==> src/rtl/march_addr_gen_if.sv <==
// Handshake/control bundle between the BIST controller, the address
// sequencer and the SRAM access driver.
interface march_addr_gen_if #(
  parameter int WIDTH = 12
);
  logic             start;
  logic             descending;
  logic [WIDTH-1:0] last;
  logic             abort;
  logic             ready;
  logic             valid;
  logic [WIDTH-1:0] addr;
  logic             busy;
  logic             done;
  logic [WIDTH:0]   count;

  // Controller/consumer side: drives the sweep request and back-pressure.
  modport master (
    output start, descending, last, abort, ready,
    input  valid, addr, busy, done, count
  );

  // Sequencer side.
  modport slave (
    input  start, descending, last, abort, ready,
    output valid, addr, busy, done, count
  );
endinterface

==> src/rtl/march_addr_gen.sv <==
// Loadable up/down address sequencer for the SRAM BIST path. Walks 0..last
// or last..0, one address per valid/ready handshake, then pulses done.
module march_addr_gen #(
  parameter int WIDTH = 12
) (
  input  logic                 clk,
  input  logic                 rst,
  march_addr_gen_if.slave      bus
);

  typedef enum logic [1:0] {
    IDLE = 2'd0,
    RUN  = 2'd1,
    DONE = 2'd2
  } state_t;

  state_t           state_q, state_d;
  logic [WIDTH-1:0] addr_q, addr_d;
  logic [WIDTH:0]   count_q, count_d;
  logic [WIDTH-1:0] last_q, last_d;
  logic             desc_q, desc_d;
  logic             final_addr;

  // The end check happens before any step, so addr never wraps at either end.
  assign final_addr = desc_q ? (addr_q == '0) : (addr_q == last_q);

  // Next-state and datapath update.
  always_comb begin
    state_d = state_q;
    addr_d  = addr_q;
    count_d = count_q;
    last_d  = last_q;
    desc_d  = desc_q;
    unique case (state_q)
      IDLE: begin
        if (bus.start) begin
          desc_d  = bus.descending;
          last_d  = bus.last;
          addr_d  = bus.descending ? bus.last : '0;
          count_d = '0;
          state_d = RUN;
        end
      end
      RUN: begin
        // Abort wins over a same-cycle handshake: nothing is counted.
        if (bus.abort) begin
          state_d = IDLE;
        end else if (bus.ready) begin
          count_d = count_q + (WIDTH+1)'(1);
          if (final_addr) begin
            state_d = DONE;
          end else if (desc_q) begin
            addr_d = addr_q - WIDTH'(1);
          end else begin
            addr_d = addr_q + WIDTH'(1);
          end
        end
      end
      DONE: begin
        state_d = IDLE;
      end
      default: begin
        state_d = IDLE;
      end
    endcase
  end

  // State and datapath registers with synchronous reset.
  always_ff @(posedge clk) begin
    if (rst) begin
      state_q <= IDLE;
      addr_q  <= '0;
      count_q <= '0;
      last_q  <= '0;
      desc_q  <= 1'b0;
    end else begin
      state_q <= state_d;
      addr_q  <= addr_d;
      count_q <= count_d;
      last_q  <= last_d;
      desc_q  <= desc_d;
    end
  end

  // Outputs decode straight from registers; no input-to-output path.
  assign bus.valid = (state_q == RUN);
  assign bus.busy  = (state_q == RUN);
  assign bus.done  = (state_q == DONE);
  assign bus.addr  = addr_q;
  assign bus.count = count_q;

endmodule

==> src/flat_wrapper.sv <==
// flat-port wrapper written by rule: the top's interface ports become plain ports
module march_addr_gen_flat 
#(
  parameter int WIDTH = 12
)
  (clk, rst, bus_start, bus_descending, bus_last, bus_abort, bus_ready, bus_valid, bus_addr, bus_busy, bus_done, bus_count);
  march_addr_gen_if #(.WIDTH(WIDTH)) bus_i ();
  input  logic clk;
  input  logic rst;
  input wire logic [$bits(bus_i.start)-1:0] bus_start;
  input wire logic [$bits(bus_i.descending)-1:0] bus_descending;
  input wire logic [$bits(bus_i.last)-1:0] bus_last;
  input wire logic [$bits(bus_i.abort)-1:0] bus_abort;
  input wire logic [$bits(bus_i.ready)-1:0] bus_ready;
  output wire logic [$bits(bus_i.valid)-1:0] bus_valid;
  output wire logic [$bits(bus_i.addr)-1:0] bus_addr;
  output wire logic [$bits(bus_i.busy)-1:0] bus_busy;
  output wire logic [$bits(bus_i.done)-1:0] bus_done;
  output wire logic [$bits(bus_i.count)-1:0] bus_count;
  assign bus_i.start = bus_start;
  assign bus_i.descending = bus_descending;
  assign bus_i.last = bus_last;
  assign bus_i.abort = bus_abort;
  assign bus_i.ready = bus_ready;
  assign bus_valid = bus_i.valid;
  assign bus_addr = bus_i.addr;
  assign bus_busy = bus_i.busy;
  assign bus_done = bus_i.done;
  assign bus_count = bus_i.count;
  march_addr_gen #(.WIDTH(WIDTH)) u_core (.clk(clk), .rst(rst), .bus(bus_i));
endmodule
==> config.mk <==
export PLATFORM = asap7
export DESIGN_NAME = march_addr_gen_flat
export DESIGN_NICKNAME = d
export VERILOG_FILES = /design/src/rtl/march_addr_gen_if.sv /design/src/rtl/march_addr_gen.sv /design/src/flat_wrapper.sv
export SDC_FILE = /design/constraint.sdc
export NUM_CORES = 1
export LEC_CHECK = 0
export BUFFER_PORTS_ARGS = -buffer_cell BUFx2_ASAP7_75t_R
export CAP_MARGIN = 20
export CORE_ASPECT_RATIO = 1.1
export CORE_MARGIN = 1
export CORE_UTILIZATION = 35
export CORNER = WC
export DETAILED_ROUTE_END_ITERATION = 10
export HOLD_SLACK_MARGIN = 8.0
export PLACE_DENSITY = 0.56
export SYNTH_ARGS = -nofsm -noshare
export SYNTH_HDL_FRONTEND = slang
export SYNTH_SLANG_ARGS = --single-unit
==> constraint.sdc <==
# times in ps, capacitances in fF
create_clock -name clk -period 540 [get_ports clk]
set_input_delay 108 -clock clk [delete_from_list [all_inputs] [get_ports clk]]
set_output_delay 108 -clock clk [all_outputs]
set_load 3 [all_outputs]
==> results.md, run 1 <==
* Die outline area at 173.1 sq um
* HPWL Detailed at 733.7 um
* Hold Startpoint: rst
* Synth Flop Type: DFFHQNx1
* Syn-to-layout area delta at 9.705%
* DRT Wirelength at 946 um
* Setup TNS at 0 ps
* Port bufs at 45
* Max cap viols at 0
* Post-synthesis adder-cell area fraction at 0.4685%
* Fin Clk Skew at 5.493 ps
* Worst Tran Pin Value at 138.9 ps
* Xor and xnor area share after synthesis at 10.34%
* Die outline width at 12.64 um
* Worst-path cell chain: INVx3 > NAND2x1 > INVx2 > BUFx2 > BUFx2
* ANT cells at 0
* Worst VDD drop at 1542 uV
* Simple-gate area share of the yosys netlist at 26.41%
* Syn_nets at 374
* RSZ-0062 raised after global routing: false
* Count of final hold-check violations at 0
* WHS at 46.66 ps
* Compound-Gate Fraction of Synth Area at 22.46%
* First-pass GRT wire length at 1491 um
* Min Tclk post-route at 509.3 ps
* Main combinational cell family by area after synthesis: simple AND/OR/NAND/NOR gates
* Fin util at 38.89%
* Crit path DAT at 401 ps
* Post-Syn Instances at 355
* Remaining Overflow, GRT at 0
* Routed via count at 3225
* TritonRoute pass-1 iters at 3
* # fillers at 649
* WS Path Type: flop to output pin
* Clock Path Buffers at 2
* Startpoint Class: flop
* Worst min-delay path class: input port to flop
* Crit path from: u_core.state_q[0]
* Max-slew violations at 0
* Critical Path Sink Type: output pin
* Avg Synthesized Cell Area at 0.1227 sq um
* Die height at 13.70 um
* Largest area contributor in the netlist: DFFHQNx1
* Sequential share of the synthesized area at 26.77%
* Total global-route track usage at 6.645%
* Run status: completed
* DP Area at 46.77 sq um
* CTS tree: built
* Largest fanout on the critical path at 8
* GP Congestion at 0.5469
* Worst path bufs/invs at 4
* Rel. slew slack at 56.60%
* Clock Latency Late Sink at 83 ps
* FMAX at 1964 MHz
* Post-cts resize count at 0
* Post-synth top cells: DFFHQNx1, NAND2x1, BUFx2
* Cell Area, Synth at 43.57 sq um
* DR vias/cell at 6.891
* Slowest CP cell: DFFHQNx1
* Most Frequent Cell on Critical Path: BUFx2
* CP peak stage delay at 129 ps
* CP top delay family: buffers and inverters
* Vias in the first global route at 2979
* Number of buffers created by CTS at 5
* Initial core utilization at 35.45%
* Worst EP required at 432 ps
* Yosys reg bits at 40
* Count leader, synth: DFFHQNx1
* Fin nets at 400
* PwrDens at 4158 nW/um^2
* Core area at 122.9 sq um
* Clk root buf: BUFx4
* Area contributors post-synth: DFFHQNx1, XNOR2x2, NAND2x1
* Setup Buffers After CTS at 0
* Top cell type's share of synthesized area at 26.77%
* P_leak at 565.0 nW
* Yosys warns at 1
* Clock Sinks at 40
* Hold_buf cts at 0
* ANT nets after route at 0
* Wire per inst at 2.021 um
* Rows at 43
* Netlist cell types at 46
* Final setup vio count at 0
* Fin area at 47.79 sq um
* DR iter-0 viols at 60
* Fin crit share at 94.31%
* I/O pins at 46
* Drt drc at 0
* R2R Path Start: u_core.bus.addr[1]
* Largest net degree at the start of global routing at 31
* Ys async rst share at 0%
* Share of layout cells above drive strength 1 at 44.50%
* Clock transition at path regs at 39 ps
* H-tree levels at 2
[routing by layer]
metal	wire, um	track usage (%)
M6	0	0
M7	0	0
M4	80	2.361
M3	471	13.48
M2	368	14.56
M5	25	1.816
[through the flow]
stage	instances	worst slack, ps	total power (W)
after floorplan	355	26.92	0.0001441
after global placement	460	54.49	0.0001505
after detailed placement	460	51.76	0.0001503
after CTS	468	30.36	0.0001991
after global routing	468	13.67	0.0002052
final	468	30.74	0.0001987
[area by class of cell]
class	instances	area, sq um	area share [%]
flip-flops and latches	40	11.66	24.41
clock inverters	1	0.1021	0.2135
clock buffers	7	0.9185	1.922
inverters	37	1.837	3.844
multi-input cells	233	26.00	54.39
well taps	86	2.508	5.247
repair buffers	64	4.768	9.976
[sequential cells by signal, summed over array words and instances, names as in the netlist]
register / cells
u_core.state_q: 2
u_core.bus.addr: 12
u_core.bus.count: 13
u_core.last_q: 12
u_core.desc_q: 1
[cell families (layout without fill, tap and decap cells)]
logic type,count (synthesis),after routing
compound gates,82,82
simple gates,122,122
xor+xnor,28,28
flops,40,40
buf+inv,82,109
fa+ha+maj,1,1
[worst paths after layout]
| check | endpoint | slack, ps | depth (start not counted) |
|---|---|---|---|
| max | bus_valid | 31 | 5 |
| min | u_core.bus.count[9] | 47 | 2 |
| max reg2reg | u_core.bus.addr[10] | 44 | 8 |
| min reg2reg | u_core.bus.count[11] | 87 | 1 |
[report_power, final]
group	internal [W]	switching [W]	leakage, nW
combinational	0.0000348	0.0000329	438
clock	0.0000262	0.0000246	18.5
sequential	0.0000742	0.00000552	108
[cell usage in the layout (no fill, tap or decap), types with 4 or more instances in the layout]
master	Yosys	final
AO21x1	20	20
INVx2	8	8
AO221x1	5	5
BUFx2	27	61
AND2x2	14	14
AO22x1	4	4
BUFx4	0	5
INVx1	26	26
AND4x1	8	8
DFFHQNx1	40	40
OR3x1	10	10
NAND2x1	32	32
OAI21x1	4	4
NOR2x1	10	10
XNOR2x2	20	20
OA21x2	9	9
AOI22x1	4	4
AND5x1	4	4
OR4x1	8	8
AND3x1	22	22
OA211x2	22	22
AOI21x1	4	4
XOR2x2	7	7
Note: power is estimated with default switching activity, not from simulation.
==> run 2, diff against run 1 <==
--- a/config.mk
+++ b/config.mk
@@ -5,7 +5,8 @@
 export SDC_FILE = /design/constraint.sdc
 export NUM_CORES = 1
 export LEC_CHECK = 0
-export BUFFER_PORTS_ARGS = -buffer_cell BUFx2_ASAP7_75t_R
+export ABC_AREA = 1
+export BUFFER_PORTS_ARGS = -buffer_cell BUFx3_ASAP7_75t_R
 export CAP_MARGIN = 20
 export CORE_ASPECT_RATIO = 1.1
 export CORE_MARGIN = 1
==> run 2 against run 1 <==
Compared with the run above:
- fmax grew 1.2%
- synthesized cell count is 1.7% higher
- non-clock buffer count is 11 lower
- clock-buffer cell count is the same
- combinational power fell by 3.7%
- register-to-register slack improved by 7 ps
- worst setup slack gained 6.0 ps
- largest power group unchanged
- highest routed layer unchanged
==> results.md, run 2 <==
* Ys async rst share at 0%
* FMAX at 1987 MHz
* Fin nets at 419
* ANT cells at 0
* Max reg flops at 13
* Post-synth top cells: NAND2x1, INVx1, DFFHQNx1
* Worst EP required at 432 ps
* CP peak stage delay at 109 ps
* Min Tclk post-route at 503.3 ps
* DRT Wirelength at 912 um
* Slowest CP cell: DFFHQNx1
* Worst min-delay path class: input port to flop
* Leading cell types in the layout, fill and taps excluded: NAND2x1, BUFx3, INVx1
* Post-Layout Cell Count at 485
* Final setup vio count at 0
* Syn-to-layout area delta at 14.10%
* Critical Path Sink Type: output pin
* Count leader, synth: NAND2x1
* Reg2reg end: u_core.bus.addr[11]
* First-pass GRT wire length at 1434 um
* Main combinational cell family by area after synthesis: simple AND/OR/NAND/NOR gates
* Max-slew violations at 0
* Crit path from: u_core.state_q[1]
* Area contributors post-synth: DFFHQNx1, NAND2x1, AOI21x1
* Post-Syn Instances at 361
* DR iter-0 viols at 15
* Wire per inst at 1.880 um
* GP Congestion at 0.5494
* Count of final hold-check violations at 0
* Worst VDD drop at 1471 uV
* Rel. slew slack at 44.83%
* Post-cts resize count at 0
* Die outline width at 12.44 um
* Max cap viols at 0
* DR WL M3 at 467 um
* Fin area at 47.90 sq um
* Vias in the first global route at 2950
* R2R Path Start: u_core.desc_q
* HPWL Detailed at 727.5 um
* Cell count along the critical path at 4
* Max Used Layer: M5
* Synth Flop Type: DFFHQNx1
* I/O pins at 46
* Cell Area, Synth at 41.98 sq um
* Fin Clk Skew at 5.269 ps
* Startpoint Class: flop
* M4 Routed Length at 67 um
* Drt drc at 0
* Reg2reg setup slack at 51 ps
* Share of layout cells above drive strength 1 at 33.42%
* Worst path bufs/invs at 3
* DR vias/cell at 6.101
* Post-synthesis adder-cell area fraction at 0.4863%
* Largest net degree at the start of global routing at 21
* # fillers at 666
* Setup Buffers After CTS at 0
* H-tree levels at 2
* Cell count after placement at 477
* WL M2 at 352 um
* CTS tree: built
* End of the critical path: bus_busy
* Port bufs at 45
* WHS at 53.72 ps
* Number of buffers created by CTS at 5
* Top cell type's share of synthesized area at 27.79%
* Sequential share of the synthesized area at 27.79%
* Routed via count at 2959
* Remaining Overflow, GRT at 0
* Die outline area at 167.8 sq um
* PwrDens at 3922 nW/um^2
* CP top delay family: buffers and inverters
* RSZ-0062 raised after global routing: false
* R2R depth at 10
* Yosys warns at 1
* ANT nets after route at 0
* Simple-gate area share of the yosys netlist at 29.56%
* Core area at 117.6 sq um
* DP Area at 47.08 sq um
* Clock Path Buffers at 2
* P_leak at 585.6 nW
* Crit path DAT at 395 ps
* Avg Synthesized Cell Area at 0.1163 sq um
* Hold_buf cts at 0
* Rows at 42
* Yosys reg bits at 40
* Xor and xnor area share after synthesis at 8.440%
* TritonRoute pass-1 iters at 4
* Initial core utilization at 35.70%
* Compound-Gate Fraction of Synth Area at 22.96%
* Worst-path cell chain: INVx2 > NOR2x1 > BUFx2 > BUFx3
* Clk root buf: BUFx4
* Largest area contributor in the netlist: DFFHQNx1
* Clock transition at path regs at 38 ps
* Total global-route track usage at 6.880%
* Fin crit share at 93.19%
* Netlist cell types at 31
* Run status: completed
* Largest fanout on the critical path at 7
* Clock Latency Late Sink at 83 ps
* Die height at 13.49 um
* Worst Tran Pin Value at 176.6 ps
* Setup TNS at 0 ps
* Clock Sinks at 40
* WS Path Type: flop to output pin
* Syn_nets at 380
* Commonest non-fill, non-tap cell in the layout: NAND2x1
[run 2: power by group]
part           leakage (nW)   total, W  internal [W]  switching, W
logic                   465  0.0000656     0.0000295     0.0000356
registers               107  0.0000788     0.0000739    0.00000478
clock network          13.1  0.0000434     0.0000190     0.0000244
total                   586   0.000188      0.000122     0.0000648
[run 2: how the worst min path moves through the flow]
stage	startpoint	to	slack, ps	cells after the start
global route	bus_last[0]	u_core.bus.addr[0]	49	3
CTS	bus_last[5]	u_core.bus.addr[5]	52	3
global placement	u_core.last_q[3]	u_core.last_q[3]	82	1
floorplan	u_core.last_q[3]	u_core.last_q[3]	79	1
detailed placement	u_core.last_q[5]	u_core.last_q[5]	83	1
finish	bus_last[5]	u_core.bus.addr[5]	54	3
[run 2: layer usage]
metal  track usage, %  vias to the layer above
M7                  0                        -
M6                  0                        0
M5              1.856                        0
M4              2.322                       29
M3              14.52                      126
M2              14.60                     1593
M1                  -                     1211
[run 2: final cells by class]
cell class	count	area, sq um	area share, %
Multi-Input combinational cell	247	25.79	53.85
Clock inverter	1	0.07290	0.1522
Timing Repair Buffer	53	4.607	9.619
Tap cell	84	2.449	5.114
Clock buffer	7	0.7436	1.553
Inverter	53	2.566	5.358
Sequential cell	40	11.66	24.35
[run 2: tightest hold or removal path, cell delays in order]
cell and delay [ps]:
BUFx3 23, AOI22x1 16, AOI21x1 14
[run 2: metrics by stage]
| step | util (%) | setup slack [ps] | power [W] |
|---|---|---|---|
| 6_report | 40.74 | 36.75 | 0.0001878 |
| 5_1_grt | 40.74 | 20.76 | 0.0001944 |
| 4_1_cts | 40.74 | 34.73 | 0.0001893 |
| 3_5_place_dp | 40.04 | 51.96 | 0.0001475 |
| 3_3_place_gp | 40.04 | 52.20 | 0.0001475 |
| 2_1_floorplan | - | 123.0 | 0.0001376 |
[run 2: cell families (layout without fill, tap and decap cells)]
family | Yosys count | after routing
XOR/XNOR | 22 | 22
AND/OR/NAND/NOR | 137 | 137
AO/OA/AOI/OAI | 87 | 87
flip-flops | 40 | 40
buffers and inverters | 74 | 114
adder cells (fa/ha/maj) | 1 | 1
==> run 3, diff against run 2 <==
--- a/config.mk
+++ b/config.mk
@@ -6,15 +6,15 @@
 export NUM_CORES = 1
 export LEC_CHECK = 0
 export ABC_AREA = 1
-export BUFFER_PORTS_ARGS = -buffer_cell BUFx3_ASAP7_75t_R
-export CAP_MARGIN = 20
+export CAP_MARGIN = 25
 export CORE_ASPECT_RATIO = 1.1
 export CORE_MARGIN = 1
 export CORE_UTILIZATION = 35
 export CORNER = WC
 export DETAILED_ROUTE_END_ITERATION = 10
+export DONT_BUFFER_PORTS = 1
 export HOLD_SLACK_MARGIN = 8.0
-export PLACE_DENSITY = 0.56
+export PLACE_DENSITY = 0.52
 export SYNTH_ARGS = -nofsm -noshare
 export SYNTH_HDL_FRONTEND = slang
 export SYNTH_SLANG_ARGS = --single-unit
==> run 3 against run 2 <==
Compared with the run above:
- clock skew increased by 1.3 ps
- sequential power about the same
- clock power increased by 29%
- hold slack got worse by 29 ps
- clock-buffer cell count decreased by 1
- critical endpoint is now u_core.bus.addr[11]
- utilization decreased by 2.9 points
- via count decreased by 7.7%
- register-to-register slack improved by 8 ps
==> results.md, run 3 (synthesis gave the netlist of run 2 again) <==
* Wire per inst at 2.109 um
* Startpoint Class: flop
* Min Tclk post-route at 481.2 ps
* End of the worst hold path: u_core.bus.addr[5]
* DP Area at 43.29 sq um
* Core area at 117.6 sq um
* GP Congestion at 0.5832
* Clock Sinks at 40
* Reg2reg end: u_core.bus.addr[11]
* Routed via count at 2730
* CP peak stage delay at 115 ps
* Port bufs at 0
* Setup TNS at 0 ps
* Fin Clk Skew at 6.563 ps
* Syn-to-layout area delta at 6.009%
* Most Frequent Cell on Critical Path: NAND2x1
* RSZ-0062 raised after global routing: false
* Worst Tran Pin Value at 243.4 ps
* Clk root buf: BUFx4
* Clock Path Buffers at 2
* Vias in the first global route at 2688
* Largest net degree at the start of global routing at 20
* Max reg flops at 13
* Initial core utilization at 35.70%
* P_leak at 493.7 nW
* Worst min-delay path class: input port to flop
* Max cap viols at 0
* R2R depth at 10
* Die outline width at 12.44 um
* Final setup vio count at 0
* Clock transition at path regs at 40 ps
* Critical Path Sink Type: flop
* Hold Startpoint: bus_last[5]
* M4 Routed Length at 89 um
* Crit path from: u_core.desc_q
* Slowest CP cell: DFFHQNx1
* Crit path DAT at 544 ps
* Share of layout cells above drive strength 1 at 25.42%
* CTS tree: built
* Hold Path Depth at 2
* DRT Wirelength at 932 um
* Worst-path cell chain: BUFx2 > XNOR2x2 > INVx1 > NAND2x1 > NOR2x1 > NAND2x1 > OAI21x1 > OR2x2 > NAND2x1 > AOI21x1
* Fin nets at 376
* PwrDens at 4390 nW/um^2
* TritonRoute pass-1 iters at 2
* Total global-route track usage at 6.938%
* Number of buffers created by CTS at 5
* Die outline area at 167.8 sq um
* H-tree levels at 2
* Drt drc at 0
* HPWL Detailed at 742.8 um
* ANT nets after route at 0
* Run status: completed
* Reg2reg setup slack at 59 ps
* Die height at 13.49 um
* Worst VDD drop at 1835 uV
* Count of final hold-check violations at 0
* Clock Latency Late Sink at 85 ps
* WL M2 at 351 um
* # fillers at 571
* FMAX at 2078 MHz
* Rows at 42
* Leading cell types in the layout, fill and taps excluded: NAND2x1, INVx1, DFFHQNx1
* Max-slew violations at 0
* Rel. slew slack at 23.95%
* DR iter-0 viols at 40
* Fin area at 44.50 sq um
* DR WL M3 at 448 um
* Largest fanout on the critical path at 14
* Commonest non-fill, non-tap cell in the layout: NAND2x1
* R2R Path Start: u_core.desc_q
* First-pass GRT wire length at 1418 um
* DR vias/cell at 6.176
* WS Path Type: flop to flop
* Worst EP required at 603 ps
* I/O pins at 46
* ANT cells at 0
* Remaining Overflow, GRT at 0
* Fin crit share at 89.10%
==> run 3: cell count changes in the layout (fill, tap and decap cells not counted) <==
cell    before  now
BUFx2        6    7
BUFx6f       1    2
BUFx4f       2    0
BUFx24       0    1
BUFx3       46    1
INVx6        0    1
==> run 3: what timing repair did <==
action | CTS | global route
resized for setup | 0 | 0
hold endpoints to repair | 6 | 0
hold buffers | 1 | 0
setup buffers | 0 | 0
==> run 3: cell type report <==
type / count / area [sq um] / area share, %
clock buffer: 6 / 0.9477 / 2.130
clock inverter: 2 / 0.1895 / 0.4259
inverter: 53 / 2.566 / 5.767
multi-input combinational: 247 / 25.79 / 57.96
sequential: 40 / 11.66 / 26.21
tap: 84 / 2.449 / 5.505
timing repair buffer: 10 / 0.8894 / 1.999
==> run 3: worst max-delay path: cells and delay by family (launching register included) <==
kind | cells | cell delay (ps)
AOI/OAI and AO/OA | 2 | 40
DFF | 1 | 115
and+or+nand+nor | 5 | 108
xor gates and xnor gates | 1 | 76
buffers and inverters | 2 | 119
==> run 3: worst max-delay path by stage <==
stage                                     end  slack, ps
after floorplan           u_core.bus.addr[10]        123
final                     u_core.bus.addr[11]         59
after detailed placement  u_core.bus.addr[11]         62
after global routing      u_core.bus.addr[11]         45
after CTS                 u_core.bus.addr[11]         58
after global placement     u_core.bus.addr[4]         65
==> run 3: per-layer routing <==
metal / track usage (%) / share of wire, %
M2: 14.40 / 38
M3: 13.99 / 48
M4: 3.169 / 9.5
M5: 2.277 / 4.6
M6: 0 / 0
M7: 0 / 0
==> run 3: stage by stage <==
step | total power [W] | utilization (%) | hold slack (ps) | instances | setup WS, ps
floorplan | 0.0001376 | - | 78.76 | 361 | 123.0
global placement | 0.0001423 | 36.82 | 80.69 | 433 | 64.95
detailed placement | 0.0001422 | 36.82 | 81.46 | 433 | 61.66
CTS | 0.0001971 | 37.85 | 22.90 | 442 | 58.16
global route | 0.0002020 | 37.85 | 19.98 | 442 | 44.57
finish | 0.0001954 | 37.85 | 24.45 | 442 | 58.84
==> run 3: power by group <==
| part | switching, W | total [W] | internal, W | leakage, nW |
|---|---|---|---|---|
| sequential | 0.00000500 | 0.0000789 | 0.0000738 | 107 |
| clock | 0.0000267 | 0.0000561 | 0.0000294 | 21.3 |
| combinational | 0.0000340 | 0.0000603 | 0.0000260 | 365 |
